[config.mk]
export PLATFORM = asap7
export DESIGN_NAME = sim_avalon_src_gen
export DESIGN_NICKNAME = d
export VERILOG_FILES = /design/src/rtl/sim_avalon_src_gen.sv
export SDC_FILE = /design/constraint.sdc
export NUM_CORES = 1
export LEC_CHECK = 0
export BUFFER_PORTS_ARGS = -buffer_cell BUFx4_ASAP7_75t_R
export CORE_MARGIN = 1
export CORE_UTILIZATION = 55
export CORNER = TC
export DETAILED_ROUTE_END_ITERATION = 6
export PLACE_DENSITY = 0.9
export SYNTH_ARGS = -nofsm -noshare
export SYNTH_HDL_FRONTEND = slang
export SYNTH_SLANG_ARGS = --single-unit
[constraint.sdc]
# times in ps, capacitances in fF
create_clock -name I_clk -period 470 [get_ports I_clk]
set_input_delay 94 -clock I_clk [delete_from_list [all_inputs] [get_ports I_clk]]
set_output_delay 94 -clock I_clk [all_outputs]
set_load 1 [all_outputs]
[src/rtl/sim_avalon_src_gen.sv]
// Avalon-ST packet source with ready latency 0. Each start pulse latches a
// configuration and begins emitting packets. Packets carry an incrementing,
// decrementing, PRBS-15 or constant payload, and are separated by a
// programmable gap.
//
// Ports:
//   I_clk, I_rst     clock, asynchronous active-high reset
//   I_start, I_stop  start pulse (only acts in IDLE); sticky stop request
//   I_mod            payload mode: 0 inc, 1 dec, 2 PRBS-15, 3 constant
//   I_pkt_len        beats per packet (0 is treated as 1)
//   I_gap            idle cycles between an eop beat and the next sop beat
//   I_pkt_num        number of packets (0 means continuous)
//   I_const          payload for constant mode
//   I_src_rdy        sink ready
//   I_thr            optional: idle cycles inserted after each non-eop beat
//   O_src_*          Avalon-ST sop/eop/valid/data
//   O_busy           high whenever the state is not IDLE
//   O_pkt_cnt        packets completed since start, saturating
//
// Optional feature macro: SIM_AVALON_SRC_THROTTLE_EN (adds the I_thr port).
module sim_avalon_src_gen #(
  parameter int unsigned DW    = 8,
  parameter int unsigned LEN_W = 11,
  parameter int unsigned GAP_W = 8,
  parameter int unsigned CNT_W = 16
) (
  input  logic             I_clk,
  input  logic             I_rst,
  input  logic             I_start,
  input  logic             I_stop,
  input  logic [1:0]       I_mod,
  input  logic [LEN_W-1:0] I_pkt_len,
  input  logic [GAP_W-1:0] I_gap,
  input  logic [CNT_W-1:0] I_pkt_num,
  input  logic [DW-1:0]    I_const,
  input  logic             I_src_rdy,
`ifdef SIM_AVALON_SRC_THROTTLE_EN
  input  logic [3:0]       I_thr,
`endif
  output logic             O_src_sop,
  output logic             O_src_eop,
  output logic             O_src_val,
  output logic [DW-1:0]    O_src_dat,
  output logic             O_busy,
  output logic [CNT_W-1:0] O_pkt_cnt
);

  localparam int unsigned LFSR_W = 15;
  localparam int unsigned THR_W  = 4;
  localparam logic [LFSR_W-1:0] LFSR_SEED = 15'h7FFF;

  typedef enum logic [1:0] {ST_IDLE, ST_SEND, ST_GAP} state_e;
  typedef enum logic [1:0] {
    MOD_INC   = 2'd0,
    MOD_DEC   = 2'd1,
    MOD_PRBS  = 2'd2,
    MOD_CONST = 2'd3
  } mod_e;

  state_e             state_q, state_d;
  mod_e               mod_q, mod_d;
  logic [LEN_W-1:0]   len_q, len_d, len_eff;
  logic [GAP_W-1:0]   gap_q, gap_d, gap_cnt_q, gap_cnt_d;
  logic [CNT_W-1:0]   num_q, num_d, pkt_cnt_q, pkt_cnt_d;
  logic [DW-1:0]      const_q, const_d, cnt_q, cnt_d, cnt_init, dat_q, dat_d;
  logic [LFSR_W-1:0]  lfsr_q, lfsr_d;
  logic [THR_W-1:0]   thr_q, thr_d, thr_cnt_q, thr_cnt_d, thr_in;
  logic [LEN_W-1:0]   beat_q, beat_d;
  logic               stop_q, stop_d;
  logic               sop_q, sop_d, eop_q, eop_d, val_q, val_d, busy_q, busy_d;
  logic               xfer, pkt_last, stop_now;

`ifdef SIM_AVALON_SRC_THROTTLE_EN
  assign thr_in = I_thr;
`else
  assign thr_in = '0;
`endif

  // Payload for a given generator state; PRBS is zero-extended when DW > 15.
  function automatic logic [DW-1:0] pick_dat(mod_e m, logic [DW-1:0] c,
                                             logic [LFSR_W-1:0] l,
                                             logic [DW-1:0] k);
    logic [DW+LFSR_W-1:0] ext;
    ext = {{DW{1'b0}}, l};
    case (m)
      MOD_PRBS:  pick_dat = ext[DW-1:0];
      MOD_CONST: pick_dat = k;
      default:   pick_dat = c;
    endcase
  endfunction

  // Next-state and registered-output computation.
  always_comb begin
    state_d   = state_q;
    mod_d     = mod_q;
    len_d     = len_q;
    gap_d     = gap_q;
    num_d     = num_q;
    const_d   = const_q;
    thr_d     = thr_q;
    thr_cnt_d = thr_cnt_q;
    gap_cnt_d = gap_cnt_q;
    pkt_cnt_d = pkt_cnt_q;
    cnt_d     = cnt_q;
    lfsr_d    = lfsr_q;
    beat_d    = beat_q;
    stop_d    = stop_q;
    sop_d     = sop_q;
    eop_d     = eop_q;
    val_d     = val_q;
    dat_d     = dat_q;
    len_eff   = (I_pkt_len == '0) ? LEN_W'(1) : I_pkt_len;
    cnt_init  = (I_mod == MOD_DEC) ? '1 : '0;
    xfer      = val_q & I_src_rdy;
    // pkt_cnt never saturates before reaching a non-zero num, so it doubles as the packet counter
    pkt_last  = (num_q != '0) && ((pkt_cnt_q + CNT_W'(1)) == num_q);
    stop_now  = stop_q | I_stop;

    if ((state_q != ST_IDLE) && I_stop) stop_d = 1'b1;

    case (state_q)
      ST_IDLE: begin
        val_d  = 1'b0;
        sop_d  = 1'b0;
        eop_d  = 1'b0;
        stop_d = 1'b0;
        if (I_start) begin
          mod_d     = mod_e'(I_mod);
          len_d     = len_eff;
          gap_d     = I_gap;
          num_d     = I_pkt_num;
          const_d   = I_const;
          thr_d     = thr_in;
          thr_cnt_d = '0;
          pkt_cnt_d = '0;
          beat_d    = '0;
          cnt_d     = cnt_init;
          lfsr_d    = LFSR_SEED;
          state_d   = ST_SEND;
          val_d     = 1'b1;
          sop_d     = 1'b1;
          eop_d     = (len_eff == LEN_W'(1));
          dat_d     = pick_dat(mod_e'(I_mod), cnt_init, LFSR_SEED, I_const);
        end
      end

      ST_SEND: begin
        if (xfer) begin
          case (mod_q)
            MOD_INC:  cnt_d  = cnt_q + DW'(1);
            MOD_DEC:  cnt_d  = cnt_q - DW'(1);
            MOD_PRBS: lfsr_d = {lfsr_q[LFSR_W-2:0], lfsr_q[14] ^ lfsr_q[13]};
            default:  cnt_d  = cnt_q;
          endcase
          dat_d = pick_dat(mod_q, cnt_d, lfsr_d, const_q);
          if (eop_q) begin
            pkt_cnt_d = (&pkt_cnt_q) ? pkt_cnt_q : pkt_cnt_q + CNT_W'(1);
            beat_d    = '0;
            if (stop_now || pkt_last) begin
              state_d = ST_IDLE;
              val_d   = 1'b0;
              sop_d   = 1'b0;
              eop_d   = 1'b0;
              stop_d  = 1'b0;
            end else if (gap_q != '0) begin
              state_d   = ST_GAP;
              gap_cnt_d = gap_q;
              val_d     = 1'b0;
              sop_d     = 1'b0;
              eop_d     = 1'b0;
            end else begin
              sop_d = 1'b1;
              eop_d = (len_q == LEN_W'(1));
            end
          end else begin
            beat_d = beat_q + LEN_W'(1);
            sop_d  = 1'b0;
            eop_d  = ((beat_q + LEN_W'(2)) == len_q);
            if (thr_q != '0) begin
              val_d     = 1'b0;
              thr_cnt_d = thr_q;
            end
          end
        end else if (!val_q) begin
          // Throttle bubble: beat fields hold, only the bubble counter moves
          thr_cnt_d = thr_cnt_q - THR_W'(1);
          if (thr_cnt_q == THR_W'(1)) val_d = 1'b1;
        end
      end

      ST_GAP: begin
        if (gap_cnt_q == GAP_W'(1)) begin
          if (stop_now) begin
            state_d = ST_IDLE;
            stop_d  = 1'b0;
          end else begin
            state_d = ST_SEND;
            val_d   = 1'b1;
            sop_d   = 1'b1;
            eop_d   = (len_q == LEN_W'(1));
          end
        end else begin
          gap_cnt_d = gap_cnt_q - GAP_W'(1);
        end
      end

      default: state_d = ST_IDLE;
    endcase

    busy_d = (state_d != ST_IDLE);
  end

  // State and output registers.
  always_ff @(posedge I_clk or posedge I_rst) begin
    if (I_rst) begin
      state_q   <= ST_IDLE;
      mod_q     <= MOD_INC;
      len_q     <= '0;
      gap_q     <= '0;
      num_q     <= '0;
      const_q   <= '0;
      thr_q     <= '0;
      thr_cnt_q <= '0;
      gap_cnt_q <= '0;
      pkt_cnt_q <= '0;
      cnt_q     <= '0;
      lfsr_q    <= '0;
      beat_q    <= '0;
      stop_q    <= 1'b0;
      sop_q     <= 1'b0;
      eop_q     <= 1'b0;
      val_q     <= 1'b0;
      dat_q     <= '0;
      busy_q    <= 1'b0;
    end else begin
      state_q   <= state_d;
      mod_q     <= mod_d;
      len_q     <= len_d;
      gap_q     <= gap_d;
      num_q     <= num_d;
      const_q   <= const_d;
      thr_q     <= thr_d;
      thr_cnt_q <= thr_cnt_d;
      gap_cnt_q <= gap_cnt_d;
      pkt_cnt_q <= pkt_cnt_d;
      cnt_q     <= cnt_d;
      lfsr_q    <= lfsr_d;
      beat_q    <= beat_d;
      stop_q    <= stop_d;
      sop_q     <= sop_d;
      eop_q     <= eop_d;
      val_q     <= val_d;
      dat_q     <= dat_d;
      busy_q    <= busy_d;
    end
  end

  assign O_src_sop = sop_q;
  assign O_src_eop = eop_q;
  assign O_src_val = val_q;
  assign O_src_dat = dat_q;
  assign O_busy    = busy_q;
  assign O_pkt_cnt = pkt_cnt_q;

endmodule

==> results.sh, run 1 <==
export IMPL_layout_drive_gt1_share=0.335
export IMPL_netlist_area_um2=114
export IMPL_seqCellArea_um2=46.2
export IMPL_routedWlPerCell_um=2.12
export IMPL_grt_max_degree=56
export IMPL_hp_class="primary input to async pin"
export IMPL_cp_slowest_stage_delay_ps=66
export IMPL_synth_top_area_share=0.405
export IMPL_avgSynthCellArea_um2=0.139
export IMPL_antenna_left=0
export IMPL_worst_setup_path_type="flip-flop to flip-flop"
export IMPL_cp_max_fo=7
export IMPL_synth_comb_area_leader="compound AO/OA/AOI/OAI gates"
export IMPL_clkTransAtPathRegs_ps=14
export IMPL_rsz0062_at_grt="no"
export IMPL_coreArea_um2=206
export IMPL_synth_area_leaders="DFFASRHQNx1 (41%), OA21x2 (6.9%), NAND2x1 (4.9%), AO21x1 (4.3%), XNOR2x2 (4.1%)"
export IMPL_viasPerCell=7.63
export IMPL_fill_cells=1013
export IMPL_path_cells="OR5x1, OR4x1, OR3x1, XNOR2x1, OR5x1, AOI211x1, OA21x2, OA222x2"
export IMPL_dp_hpwl_mm=1.77
export IMPL_ir_worst_vdd_mv=1.80
export IMPL_area_delta_synth_final_pct=17.5
export IMPL_drc_errors=0
export IMPL_grt_overflow=0
export IMPL_clock_sinks=122
export IMPL_first_pass_iters=4
export IMPL_drt_initial_drc_count=233
export IMPL_setup_viol=0
export IMPL_clock_fmax_mhz=2180
export IMPL_grt_util_all_layers=0.109
export IMPL_yosysTopAreaCell="DFFASRHQNx1"
export IMPL_path_common_cell="OR5x1"
export IMPL_post_cts_resized=0
export IMPL_die_w_um=16.4
export IMPL_tns_ps=0
export IMPL_leakagePower_nw=121
export IMPL_final_util=0.652
export IMPL_synth_xor_area_frac=0.0648
export IMPL_drv_cap=0
export IMPL_ys_warnings_count=1
export IMPL_layout_cells_most_common_list="DFFASRHQNx1 (122), TIEHIx1 (122), INVx1 (86)"
export IMPL_grt_pass1_wl_mm=3.78
export IMPL_grt_pass1_vias=7572
export IMPL_cp_arrival_ps=522
export IMPL_tightest_slew_ps=171
export IMPL_cts_hold_buf=0
export IMPL_fp_dieH_um=16.4
export IMPL_synth_compound_area_frac=0.236
export IMPL_root_buffer="BUFx4"
export IMPL_drv_slew=0
export IMPL_cts_setup_buffers=0
export IMPL_ys_ff_latch=122
export IMPL_cpMaxStageDelayCell="OR5x1"
export IMPL_die_area_um2=269
export IMPL_crit_required_ps=533
export IMPL_cts_buffers=17
export IMPL_cp_start_kind="flip-flop"
export IMPL_wl_m2_um=815
export IMPL_relSlewSlack=0.465
export IMPL_critPathCaptureType="flip-flop"
export IMPL_gp_congestion=0.603
export IMPL_insertion_delay_ps=84
export IMPL_yosysSeqAreaShare=0.405
export IMPL_io_buffers=77
export IMPL_status="finished, final reports clean"
export IMPL_synthCells=819
export IMPL_hold_viol=0
export IMPL_vias=8627
export IMPL_htree_levels=4
export IMPL_finClkSkew_ps=5.14
export IMPL_fin_nets=1065
export IMPL_cts_tree="built"
export IMPL_synthSimpleGateAreaFrac=0.219
export IMPL_hold_slack_ps=39.3
export IMPL_boundaryPins=78
export IMPL_fin_crit_ps=459
export IMPL_power_density_nw_per_um2=4610
export IMPL_synth_fa_ha_area_frac=0.00716
export IMPL_clock_tree_buffer_depth=2
export IMPL_ys_types=40
export IMPL_diodes=0
export IMPL_start_util=0.555
export IMPL_placementRows=53
export IMPL_wl_m3_mm=1.19
export IMPL_route_m4_wl_um=309
export IMPL_multi_input_area_um2=60.1
export IMPL_wl_mm=2.39
export IMPL_fin_crit_sh=0.977
[logic make-up after synthesis]
family / after synthesis
flops: 122
simple gates: 269
fa+ha+maj: 4
other cells: 1
xor+xnor: 46
buf+inv: 138
compound gates: 239
[cell usage after synthesis, drive strengths merged]
cell and count:
NAND3 3, AND2 18, OR5 7, XNOR2 30, OR2 26, NAND2 64
INV 89, BUF 49, AOI21 22, OA33 1, OA222 3, AO21 56
OA22 1, OR4 22, NOR2 22, NOR3 3, OAI21 14, FA 4
AO211 2, AOI22 14, DFFASRHQN 122, AOI211 4, AO32 6, OA211 29
XOR2 16, OA21 77, AO31 1, TIEHI 1, AO221 2, OA31 4
OAI22 3, AND4 19, AND3 47, OR3 31, AND5 7
[where the power goes]
part	switching, mW	internal, mW	total [mW]
clock network	0.133	0.199	0.332
registers	0.00557	0.232	0.237
logic	0.0238	0.0238	0.0477
[stage by stage]
step | cells | instance area (um2) | setup slack, ps | power [mW]
floorplan | 940 | 119 | 7.92 | 0.275
finish | 1130 | 134 | 10.7 | 0.617
detailed placement | 1098 | 129 | 17.4 | 0.290
CTS | 1130 | 134 | 14.9 | 0.618
global placement | 1098 | 129 | 23.5 | 0.289
global route | 1130 | 134 | 2.52 | 0.631
[area by class of cell]
cell class / instances / share of cell area
Sequential cell: 122 / 0.345
Timing Repair Buffer: 101 / 0.0752
Inverter: 89 / 0.0297
Multi-Input combinational cell: 558 / 0.449
Tap cell: 106 / 0.0231
Clock buffer: 24 / 0.0332
Tie cell: 122 / 0.0398
Clock inverter: 8 / 0.00522
[worst max-delay path: cells and delay by family (launching register included)]
family	cells	cell delay [ps]
compound gates	3	113
xor+xnor	1	27
flops	1	61
simple gates	4	235
[path summary, 6_finish.rpt]
kind | start | to | slack (ps) | cells past startpoint
min in group I_clk | I_const[1] | const_q[1] | 41 | 2
max reg2reg | O_pkt_cnt[3] | gap_cnt_q[3] | 11 | 8
min reg2reg | lfsr_q[7] | lfsr_q[7] | 56 | 1
min | I_rst | num_q[6] | 39 | 2
max in group asynchronous | I_rst | len_q[10] | 311 | 3
max | O_pkt_cnt[3] | gap_cnt_q[3] | 11 | 8
[sequential cells by signal, summed over array words and instances, names as in the netlist, 2 cells and up]
signal and flops:
const_q 8, lfsr_q 15, gap_q 8, O_src_dat 8, state_q 2, cnt_q 8, thr_cnt_q 4, len_q 11
gap_cnt_q 8, num_q 16, mod_q 2, beat_q 11, O_pkt_cnt 16
[layer usage]
metal / GRT usage / vias up
M6: 0 / 2
M3: 0.218 / 665
M4: 0.0253 / 80
M5: 0.0303 / 2
M2: 0.263 / 4763
M7: 0 / -
M1: - / 3115
No activity file was read; power rests on OpenSTA's default activity.
==> run 2, diff against run 1 <==
--- a/config.mk
+++ b/config.mk
@@ -6,6 +6,7 @@
 export NUM_CORES = 1
 export LEC_CHECK = 0
 export BUFFER_PORTS_ARGS = -buffer_cell BUFx4_ASAP7_75t_R
+export CORE_ASPECT_RATIO = 0.9
 export CORE_MARGIN = 1
 export CORE_UTILIZATION = 55
 export CORNER = TC
==> run 2 against run 1 <==
Compared with the run above:
- die area about the same
- worst setup slack better by 10 ps
- total power increased by 2.3%
- sequential power barely moved
- worst hold slack worse by 0.91 ps
- largest cell class unchanged
- sequential share of layout area about the same
- critical path depth unchanged
- cell count decreased by 0.62%
- largest power group unchanged
==> results.sh, run 2 (synthesis results as in run 1) <==
export IMPL_status="finished, final reports clean"
export IMPL_r2r_end="O_pkt_cnt[4]"
export IMPL_rr_worst_depth=8
export IMPL_grt_max_degree=56
export IMPL_cp_arrival_ps=514
export IMPL_insertion_delay_ps=86
export IMPL_drt_initial_drc_count=307
export IMPL_cp_start_kind="flip-flop"
export IMPL_fin_crit_ps=449
export IMPL_cts_tree="built"
export IMPL_r2r_slack_ps=21
export IMPL_drv_slew=0
export IMPL_min_from="I_pkt_num[7]"
export IMPL_hold_depth=2
export IMPL_dp_hpwl_mm=1.78
export IMPL_layout_cells_most_common_list="DFFASRHQNx1 (122), TIEHIx1 (122), INVx1 (86)"
export IMPL_io_buffers=77
export IMPL_leakagePower_nw=122
export IMPL_viasPerCell=7.70
export IMPL_clock_fmax_mhz=2230
export IMPL_hp_class="primary input to flip-flop"
export IMPL_clock_sinks=122
export IMPL_grt_overflow=0
export IMPL_fin_ws_ps=20.7
export IMPL_worst_setup_path_type="flip-flop to flip-flop"
export IMPL_relSlewSlack=0.456
export IMPL_hold_viol=0
export IMPL_final_util=0.658
export IMPL_cts_buffers=17
export IMPL_vias=8642
export IMPL_critical_path_buf_inv_count=0
export IMPL_cp_max_fo=14
export IMPL_cts_setup_buffers=0
export IMPL_placementRows=50
export IMPL_coreArea_um2=204
export IMPL_diodes=0
export IMPL_cp_num_cells=8
export IMPL_fin_crit_sh=0.956
export IMPL_critPathCaptureType="flip-flop"
export IMPL_root_buffer="BUFx4"
export IMPL_grt_util_all_layers=0.111
export IMPL_htree_levels=4
export IMPL_tightest_slew_ps=174
export IMPL_fin_nets=1067
export IMPL_grt_pass1_wl_mm=3.87
export IMPL_die_w_um=17.2
export IMPL_drc_errors=0
export IMPL_tns_ps=0
export IMPL_cpMaxStageDelayCell="DFFASRHQNx1"
export IMPL_crit_required_ps=535
export IMPL_gp_congestion=0.596
export IMPL_fp_dieH_um=15.7
export IMPL_post_cts_resized=0
export IMPL_antenna_left=0
export IMPL_start_util=0.559
export IMPL_post_place_ws_ps=27.6
export IMPL_ir_worst_vdd_mv=3.19
export IMPL_holdPathEnd="num_q[7]"
export IMPL_cts_hold_buf=0
export IMPL_layout_drive_gt1_share=0.334
export IMPL_clkTransAtPathRegs_ps=15
export IMPL_setup_viol=0
export IMPL_power_density_nw_per_um2=4710
export IMPL_boundaryPins=78
export IMPL_die_area_um2=269
export IMPL_routedWlPerCell_um=2.16
export IMPL_grt_pass1_vias=7776
export IMPL_path_cells="OR4x1, OR4x1, OR2x2, OR3x1, OA211x2, NOR2x1, AO21x1, AO32x1"
export IMPL_area_delta_synth_final_pct=17.7
export IMPL_cp_slowest_stage_delay_ps=76
export IMPL_clock_tree_buffer_depth=2
export IMPL_rsz0062_at_grt="no"
export IMPL_crit_family="simple AND/OR/NAND/NOR gates"
export IMPL_wl_mm=2.42
export IMPL_path_common_cell="OR4x1"
export IMPL_drv_cap=0
export IMPL_finClkSkew_ps=6.07
export IMPL_first_pass_iters=4
export IMPL_r2r_start="O_pkt_cnt[8]"
[run 2: area by class of cell]
type	count	area, um2
fill	951	69.9
multi-input combinational	558	60.1
sequential	122	46.2
timing repair buffer	103	10.3
tie	122	5.34
clock buffer	26	5.02
inverter	89	3.98
tap	100	2.92
clock inverter	3	0.262
[run 2: through the flow]
stage               total power [mW]  std cells  instance area, um2  hold slack, ps
finish                         0.632       1123                 134            38.4
global route                   0.646       1123                 134            33.8
CTS                            0.631       1123                 134            39.1
detailed placement             0.290       1094                 129            57.5
global placement               0.289       1094                 129            56.4
floorplan                      0.275        940                 119            54.4
[run 2: metal layers]
metal / global-route usage / wire length (um) / vias to the layer above
M2: 0.262 / 813 / 4732
M4: 0.0334 / 326 / 70
M3: 0.222 / 1220 / 725
M5: 0.0249 / 60 / 0
M6: 0 / 0 / 0
M1: - / - / 3115
M7: 0 / 0 / -
[run 2: worst max-delay path by stage]
stage,startpoint,endpoint
after detailed placement,O_pkt_cnt[8],gap_cnt_q[3]
after global routing,O_pkt_cnt[8],gap_cnt_q[3]
after global placement,O_pkt_cnt[3],gap_cnt_q[3]
after floorplan,mod_q[0],cnt_q[6]
after CTS,O_pkt_cnt[4],gap_cnt_q[3]
final,O_pkt_cnt[8],O_pkt_cnt[4]
[run 2: where the power goes]
group          leakage [nW]  internal [mW]  switching, mW
registers              22.0          0.232        0.00547
logic                  92.0         0.0238         0.0242
clock network          7.73          0.221          0.125
total                   122          0.476          0.155
==> run 3, diff against run 2 <==
--- a/config.mk
+++ b/config.mk
@@ -11,7 +11,9 @@
 export CORE_UTILIZATION = 55
 export CORNER = TC
 export DETAILED_ROUTE_END_ITERATION = 6
+export HOLD_SLACK_MARGIN = 8.0
 export PLACE_DENSITY = 0.9
+export RECOVER_POWER = 50
 export SYNTH_ARGS = -nofsm -noshare
 export SYNTH_HDL_FRONTEND = slang
 export SYNTH_SLANG_ARGS = --single-unit
==> run 3 against run 2 <==
Compared with the run above:
- the flow now finishes with violations (max-slew violations)
- worst setup slack got worse by 1.1 ps
- cell count did not move
- clock power barely moved
==> results.sh, run 3 (synthesis results as in run 1) <==
export IMPL_die_w_um=17.2
export IMPL_cp_arrival_ps=515
export IMPL_worst_setup_path_type="flip-flop to flip-flop"
export IMPL_cts_buffers=17
export IMPL_drv_slew=44
export IMPL_cp_max_fo=14
export IMPL_holdPathEnd="num_q[15]"
export IMPL_area_delta_synth_final_pct=17.5
export IMPL_post_cts_resized=0
export IMPL_grt_pass1_wl_mm=3.87
export IMPL_vias=8634
export IMPL_coreArea_um2=204
export IMPL_path_cells="OR5x1, BUFx3, OR5x1, XNOR2x2, AOI21x1, OR4x1, AOI211x1, OA21x2, OA222x2"
export IMPL_layout_drive_gt1_share=0.333
export IMPL_layout_cells_most_common_list="DFFASRHQNx1 (122), TIEHIx1 (122), INVx1 (87)"
export IMPL_htree_levels=4
export IMPL_pwr_share_comb=0.076
export IMPL_die_area_um2=269
export IMPL_root_buffer="BUFx4"
export IMPL_fin_ws_ps=19.7
export IMPL_fin_crit_sh=0.958
export IMPL_status="complete, but fails checks"
export IMPL_routedWlPerCell_um=2.16
export IMPL_wl_mm=2.42
export IMPL_rsz0062_at_grt="no"
export IMPL_setup_viol=0
export IMPL_clock_sinks=122
export IMPL_grt_overflow=0
export IMPL_p_int_mw=0.476
export IMPL_viasPerCell=7.69
export IMPL_grt_util_all_layers=0.111
export IMPL_cp_slowest_stage_delay_ps=70
export IMPL_grt_max_degree=56
export IMPL_min_from="I_pkt_num[15]"
export IMPL_start_util=0.559
export IMPL_clkPwrFrac=0.547
export IMPL_cpMaxStageDelayCell="OR5x1"
export IMPL_r2r_end="gap_cnt_q[3]"
export IMPL_finalPower_mw=0.630
export IMPL_hold_depth=2
export IMPL_drc_errors=0
export IMPL_hold_slack_ps=38.5
export IMPL_clock_fmax_mhz=2220
export IMPL_fin_area_um2=134
export IMPL_critPathCaptureType="flip-flop"
export IMPL_hp_class="primary input to flip-flop"
export IMPL_p_sw_frac=0.244
export IMPL_rr_worst_depth=9
export IMPL_cts_setup_buffers=0
export IMPL_seqPwrFrac=0.377
export IMPL_fp_dieH_um=15.7
export IMPL_cts_hold_buf=0
export IMPL_tns_ps=0
export IMPL_fin_crit_ps=450
export IMPL_crit_required_ps=535
export IMPL_post_place_ws_ps=27.6
export IMPL_r2r_start="O_pkt_cnt[4]"
export IMPL_fill_cells=951
export IMPL_antenna_left=0
export IMPL_first_pass_iters=4
export IMPL_clkTransAtPathRegs_ps=14
export IMPL_hold_viol=0
export IMPL_io_buffers=77
export IMPL_ir_worst_vdd_mv=3.16
export IMPL_power_switching_mw=0.154
export IMPL_grt_pass1_vias=7776
export IMPL_insertion_delay_ps=86
export IMPL_placementRows=50
export IMPL_path_common_cell="OR5x1"
export IMPL_crit_family="simple AND/OR/NAND/NOR gates"
export IMPL_finClkSkew_ps=6.74
export IMPL_leakagePower_nw=121
export IMPL_clock_tree_buffer_depth=2
export IMPL_gp_congestion=0.596
export IMPL_failed_checks="max-slew violations"
export IMPL_drt_initial_drc_count=292
export IMPL_r2r_slack_ps=20
export IMPL_post_dp_cell_area_um2=129
export IMPL_cp_start_kind="flip-flop"
export IMPL_relSlewSlack=-0.174
export IMPL_drv_cap=0
export IMPL_critical_path_buf_inv_count=1
export IMPL_boundaryPins=78
export IMPL_dp_hpwl_mm=1.78
export IMPL_tightest_slew_ps=376
export IMPL_diodes=0
export IMPL_power_density_nw_per_um2=4700
export IMPL_cts_tree="built"
export IMPL_fin_nets=1067
==> run 3: area by class of cell <==
type	instances	area, um2	area share
timing repair buffer	103	10.1	0.0757
clock buffer	26	5.02	0.0374
multi-input combinational	558	60.1	0.449
clock inverter	3	0.262	0.00196
tie	122	5.34	0.0398
sequential	122	46.2	0.345
tap	100	2.92	0.0218
inverter	89	3.95	0.0295
==> run 3: how the worst max path moves through the flow <==
| stage | depth (start not counted) | startpoint | endpoint | slack, ps |
|---|---|---|---|---|
| 2_1_floorplan | 14 | mod_q[0] | cnt_q[6] | 8 |
| 5_1_grt | 8 | O_pkt_cnt[8] | gap_cnt_q[3] | 9 |
| 6_report | 9 | O_pkt_cnt[4] | gap_cnt_q[3] | 20 |
| 3_5_place_dp | 8 | O_pkt_cnt[8] | gap_cnt_q[3] | 28 |
| 3_3_place_gp | 9 | O_pkt_cnt[3] | gap_cnt_q[3] | 36 |
| 4_1_cts | 9 | O_pkt_cnt[4] | gap_cnt_q[3] | 26 |
==> run 3: power groups by stage <==
stage               registers (mW)  logic, mW  clock network, mW
floorplan                    0.242     0.0322                  0
global placement             0.242     0.0469                  0
detailed placement           0.242     0.0473                  0
CTS                          0.237     0.0476              0.346
global route                 0.238     0.0501              0.357
finish                       0.238     0.0476              0.345
==> run 3: through the flow <==
| stage | instances | utilization |
|---|---|---|
| after floorplan | 940 | - |
| after global placement | 1094 | 0.632 |
| after detailed placement | 1094 | 0.632 |
| after CTS | 1123 | 0.658 |
| after global routing | 1123 | 0.657 |
| final | 1123 | 0.657 |
==> run 3: routing by layer <==
layer  up-vias  part of all wire  global-route usage  wire length (um)
M1        3115                 -                   -                 -
M2        4706              0.33               0.262               810
M3         742              0.50               0.222              1210
M4          71              0.14              0.0334               337
M5           0             0.025              0.0249                61
M6           0                 0                   0                 0
M7           -                 0                   0                 0
